==> config.mk <==
export PLATFORM = ihp-sg13g2
export DESIGN_NAME = mem_responder
export DESIGN_NICKNAME = d
export VERILOG_FILES = /design/src/rtl/mem_responder.sv
export SDC_FILE = /design/constraint.sdc
export NUM_CORES = 2
export LEC_CHECK = 0
export ABC_AREA = 1
export BUFFER_PORTS_ARGS = -buffer_cell sg13g2_buf_2
export CORE_UTILIZATION = 38
export CTS_CLUSTER_DIAMETER = 40
export DETAILED_ROUTE_END_ITERATION = 12
export PLACE_DENSITY = 0.57
export SLEW_MARGIN = 10
export SYNTH_ARGS = -nofsm -noshare
export SYNTH_HDL_FRONTEND = slang
export SYNTH_SLANG_ARGS = --single-unit
==> constraint.sdc <==
create_clock -name clk -period 1.5 [get_ports clk]
set_input_delay 0.375 -clock clk [delete_from_list [all_inputs] [get_ports clk]]
set_output_delay 0.375 -clock clk [all_outputs]
set_load 0.05 [all_outputs]
==> src/rtl/mem_responder.sv <==
// mem_responder
//   Responder end of the memory request interface. Owns a DEPTH x DATA_WIDTH storage array
//   and serves write and read requests from an initiator over a valid/ready handshake.
//   A write commits in the cycle it is accepted and returns a one-cycle done or error pulse.
//   A read is latched, read synchronously from the array, and presented on a held response
//   channel with backpressure.
//
// Ports
//   clk        in   clock, rising edge
//   rst        in   synchronous reset, active-high
//   req_valid  in   initiator presents a request
//   req_ready  out  responder accepts a request this cycle (IDLE only)
//   req_we     in   1 = write, 0 = read
//   req_addr   in   request address
//   req_wdata  in   write data
//   wr_done    out  one-cycle pulse: in-range write committed
//   wr_err     out  one-cycle pulse: write rejected as out of range
//   rsp_valid  out  read response available
//   rsp_ready  in   initiator accepts the read response
//   rsp_data   out  read data, held while rsp_valid
//   rsp_err    out  read was out of range, qualified by rsp_valid
//   wr_count   out  accepted in-range writes, saturating
//   rd_count   out  accepted in-range reads, saturating

module mem_responder #(
   parameter int unsigned DATA_WIDTH = 8,
   parameter int unsigned ADDR_WIDTH = 8,
   parameter int unsigned DEPTH      = 256,
   parameter int unsigned CNT_WIDTH  = 16
) (
   input  logic                  clk,
   input  logic                  rst,
   input  logic                  req_valid,
   output logic                  req_ready,
   input  logic                  req_we,
   input  logic [ADDR_WIDTH-1:0] req_addr,
   input  logic [DATA_WIDTH-1:0] req_wdata,
   output logic                  wr_done,
   output logic                  wr_err,
   output logic                  rsp_valid,
   input  logic                  rsp_ready,
   output logic [DATA_WIDTH-1:0] rsp_data,
   output logic                  rsp_err,
   output logic [CNT_WIDTH-1:0]  wr_count,
   output logic [CNT_WIDTH-1:0]  rd_count
);

   localparam int unsigned IDX_WIDTH = (DEPTH > 1) ? $clog2(DEPTH) : 1;

   // One extra bit so DEPTH == 2**ADDR_WIDTH is representable and every address compares below.
   localparam logic [ADDR_WIDTH:0] DEPTH_LIM = (ADDR_WIDTH + 1)'(DEPTH);

   localparam logic [CNT_WIDTH-1:0] CNT_MAX = {CNT_WIDTH{1'b1}};

   typedef enum logic [1:0] {
      StIdle,
      StRdAccess,
      StResp
   } state_e;

   state_e state_q, state_d;

   logic [DATA_WIDTH-1:0] mem_q [DEPTH];

   logic [IDX_WIDTH-1:0]  rd_idx_q;
   logic                  rd_oor_q;
   logic [DATA_WIDTH-1:0] rsp_data_q;
   logic                  rsp_err_q;
   logic                  wr_done_q;
   logic                  wr_err_q;
   logic [CNT_WIDTH-1:0]  wr_cnt_q;
   logic [CNT_WIDTH-1:0]  rd_cnt_q;

   logic                  req_in_range;
   logic [IDX_WIDTH-1:0]  req_idx;
   logic                  wr_fire;
   logic                  rd_fire;

   assign req_in_range = {1'b0, req_addr} < DEPTH_LIM;
   assign req_idx      = req_addr[IDX_WIDTH-1:0];
   assign wr_fire      = req_valid && req_ready && req_we;
   assign rd_fire      = req_valid && req_ready && !req_we;

   // Next-state and handshake outputs.
   always_comb begin
      state_d   = state_q;
      req_ready = 1'b0;
      rsp_valid = 1'b0;
      unique case (state_q)
         StIdle: begin
            req_ready = 1'b1;
            if (req_valid && !req_we) begin
               state_d = StRdAccess;
            end
         end
         StRdAccess: begin
            state_d = StResp;
         end
         StResp: begin
            rsp_valid = 1'b1;
            if (rsp_ready) begin
               state_d = StIdle;
            end
         end
         default: begin
            state_d = StIdle;
         end
      endcase
   end

   // Control, response and counter registers.
   always_ff @(posedge clk) begin
      if (rst) begin
         state_q    <= StIdle;
         rd_idx_q   <= '0;
         rd_oor_q   <= 1'b0;
         rsp_data_q <= '0;
         rsp_err_q  <= 1'b0;
         wr_done_q  <= 1'b0;
         wr_err_q   <= 1'b0;
         wr_cnt_q   <= '0;
         rd_cnt_q   <= '0;
      end else begin
         state_q   <= state_d;
         wr_done_q <= wr_fire && req_in_range;
         wr_err_q  <= wr_fire && !req_in_range;

         if (rd_fire) begin
            rd_idx_q <= req_idx;
            rd_oor_q <= !req_in_range;
         end

         // Array read happens one cycle after acceptance, so a write committed on the
         // accepting edge (or earlier) is always visible here.
         if (state_q == StRdAccess) begin
            rsp_data_q <= rd_oor_q ? '0 : mem_q[rd_idx_q];
            rsp_err_q  <= rd_oor_q;
         end

         if (wr_fire && req_in_range && (wr_cnt_q != CNT_MAX)) begin
            wr_cnt_q <= wr_cnt_q + 1'b1;
         end
         if (rd_fire && req_in_range && (rd_cnt_q != CNT_MAX)) begin
            rd_cnt_q <= rd_cnt_q + 1'b1;
         end
      end
   end

   // Storage is never reset; a write on a reset edge is dropped.
   always_ff @(posedge clk) begin
      if (!rst && wr_fire && req_in_range) begin
         mem_q[req_idx] <= req_wdata;
      end
   end

   assign wr_done  = wr_done_q;
   assign wr_err   = wr_err_q;
   assign rsp_data = rsp_data_q;
   assign rsp_err  = rsp_err_q;
   assign wr_count = wr_cnt_q;
   assign rd_count = rd_cnt_q;

endmodule

==> metrics.md <==
| Metric | Value |
|---|---|
| Outcome | complete, but fails checks |
| Failing checks | max-fanout violations, negative setup slack |
| Reg power frac | 0.426 |
| Most frequent cells in the layout | o21ai_1 (2344), nand2_1 (2214), tiehi (2099) |
| Power Dens Cells | 676.7 mW/mm^2 |
| Max-fanout violation count | 1 |
| Total grt overflow | 0 |
| CP required | 1.87 ns |
| Area leader, netlist | dfrbpq_1 |
| Startpoint types | flop |
| Max_slew headroom | 0.8622 |
| Layout Skew | approximately 0.026 ns |
| # DRC | 0 |
| Antenna diodes | 0 |
| Setup ws final | -0.6010 ns |
| Post-synth top area share | 0.5390 |
| First-pass GRT wire length | 709.1 mm |
| Share of post-route cells with drive strength above 1 | 0.1928 |
| Reg-to-reg startpoint | rd_idx_q[2]$_SDFFE_PP0P_ |
| CP cell instances | buf_16, buf_2, buf_4, buf_1, buf_1, nor2_1, nor3_1, nand3b_1, nand3_1, nand3_1, nand3_1, nand3_1, nand3_1, nor2b_1, nor2b_1 |
| DR pass1 iterations | 5 |
| Worst-margin pin slew | 0.3456 ns |
| Die height | 743.6 um |
| Crit-path slowest cell | nand3_1 |
| Final Hold Viols | 0 |
| Latest clock arrival within the worst-skew pair | about 0.5 ns |
| Final Net Count | around 17000 |
| Root buf cell | buf_16 |
| Final Setup Violations | approximately 2000 |
| Worst Setup SP | rd_idx_q[2]$_SDFFE_PP0P_ |
| CTS tree | done |
| Seq/Total Area, Yosys | 0.5390 |
| Synth cell types | 27 |
| Routed Wire Length | 485.6 mm |
| Dpl cell area | approximately 0.23 mm^2 |
| HPWL Detailed | 368.5 mm |
| DR iter-0 viols | 4967 |
| Total CTS buffers | about 620 |
| Clock power share | 0.519 |
| Layout Utilization | 0.5351 |
| Synth area leaders | dfrbpq_1 (54%), o21ai_1 (11%), nand2_1 (11%) |
| Fin Hold WS | 0.2186 ns |
| Commonest non-fill, non-tap cell in the layout | o21ai_1 |
| Final period util | 1.401 |
| Core area | 0.5005 mm^2 |
| Sink Count | 2099 |
| Routed vias/inst | 5.535 |
| CP Max Fanout | 6 |
| Detailed-route via count | about 94000 |
| DRT antenna net count | 0 |
| Post-Syn Area | roughly 0.19 mm^2 |
| Setup CP Type | flop to flop |
| RSZ-0062 raised after global routing | true |
| Tap Count | 0 |
| Initial antenna violation count | 10 |
| Leakage | 16640 nW |
| Fin. max-slew vios | 0 |
| CP max stage delay | between 0.2 and 0.3 ns |
| Fin crit period | 2.101 ns |
| Mean Syn Cell Area | 15.37 um^2 |
| RePlAce Congestion | 0.4834 |
| Logic pwr share | 0.055 |
| Buf+Inv Stages, Crit Path | 5 |
| Largest net degree at the start of global routing | 17 |
| Io pins | 66 |
| Crit-path most repeated cell | nand3_1 |
| Cells after synthesis | 12411 |
| Tot Pwr | between 150 and 200 mW |
| Placement Rows | 187 |
| Number of synthesized register bits | between 2000 and 2500 |
| Worst path arrival time | 2.47 ns |
| Port Buf Inserts | 63 |
| Max IR drop VDD | 52.26 mV |
| CP delay by family, top | simple AND/OR/NAND/NOR gates |
| Critical path capture point type | flop |
| Area Overhead vs Synth | 40.38% |
| Min-delay src | req_addr[4] |
| Clk pin slew, worst setup/hold paths | about 0.020 ns |
| Number of H-tree levels | 7 |
| P_int | 149.2 mW |
| DIE AREA | between 0.5 and 0.6 mm^2 |
| CTS Buffer Depth | 4 |
| Total Routing Usage GR | 0.1094 |
| Yosys warning total | 1 |
| Max Freq | between 400 and 500 MHz |
| Initial cell density of the core | 0.3812 |
| Max cap viols | 0 |
| Sw frac | 0.1765 |
| Fin area | 0.2678 mm^2 |
| Tightest Hold Check Type | input pin to flop |
| Die W | 743.6 um |
| Setup TNS | -170.98 ns |
| Vias in the first global route | about 95000 |
| Switching Power | 31.99 mW |
| Final routed wire length divided by cell count | 28.50 um |
power groups by stage:
stage | combinational [mW] | sequential [mW] | clock, mW
after global placement | 9.55 | 77.8 | 0
after CTS | 9.85 | 77.2 | 94.0
after global routing | 11.0 | 77.3 | 96.8
after detailed placement | 9.59 | 77.8 | 0
final | 10.0 | 77.2 | 94.0
after floorplan | 4.90 | 77.7 | 0
path summary, 6_finish.rpt:
check | to | slack [ns] | cells past startpoint
min reg2reg | mem_q[54][7]$_DFFE_PP_ | 0.28 | 2
min | rd_idx_q[4]$_SDFFE_PP0P_ | 0.22 | 4
max | rsp_data[6]$_SDFFE_PP0P_ | -0.60 | 15
max reg2reg | rsp_data[6]$_SDFFE_PP0P_ | -0.60 | 15
through the flow:
stage               setup WS, ns  instances
floorplan                -0.1141      14510
global placement         -0.8314      15936
detailed placement        -1.049      15952
CTS                      -0.6649      17016
global route             -0.8371      17040
finish                   -0.6010      17040
metal layers:
metal | up-vias | wire [um] | track usage
Metal1 | 49350 | - | -
Metal2 | 43034 | 245700 | 0.2554
Metal3 | 1901 | 223100 | 0.1858
Metal4 | 29 | 16550 | 0.001925
Metal5 | - | 228 | 0
final cells by class:
type,count,area [um^2]
multi-input combinational,8486,74560
tie,2101,15250
clock buffer,731,31830
inverter,512,2811
clock inverter,222,1550
fill,27467,232600
timing repair buffer,2889,38960
sequential,2099,102900
worst register-to-register path, delay by kind of cell (launching register included):
| kind | cells | stage delay (ns) |
|---|---|---|
| buf+inv | 5 | 0.64 |
| simple gates | 10 | 1.14 |
| flops | 1 | 0.22 |
cells by family after synthesis:
| family | synth area share |
|---|---|
| flops | 0.5390 |
| other cells | 0.00007608 |
| compound gates | 0.1318 |
| xor+xnor | 0.0008369 |
| buf+inv | 0.08256 |
| simple gates | 0.2458 |
synth_stat cells, drive strengths merged:
cell	number
a21oi	422
and2	16
buf	1312
dfrbpq	2099
inv	512
nand2	2844
nand2b	777
nand3	1248
nand3b	239
nand4	4
nor2	415
nor2b	35
nor3	129
nor4	2
o21ai	2344
tiehi	1
tielo	1
xnor2	7
xor2	4
state kept, by name, summed over array words and instances (netlist names):
register	flops
mem_q	2048
rd_count	16
wr_count	16
rd_idx_q	8
rsp_data	8
state_q	2
wr_done	1
timing repair:
item,4_1_cts,5_1_grt
resized for setup,417,267
setup endpoints to repair,2076,2124
hold endpoints to repair,4,0
hold buffers,4,0
pin swaps,90,75
setup buffers,120,45
No activity file was read; power rests on OpenSTA's default activity.
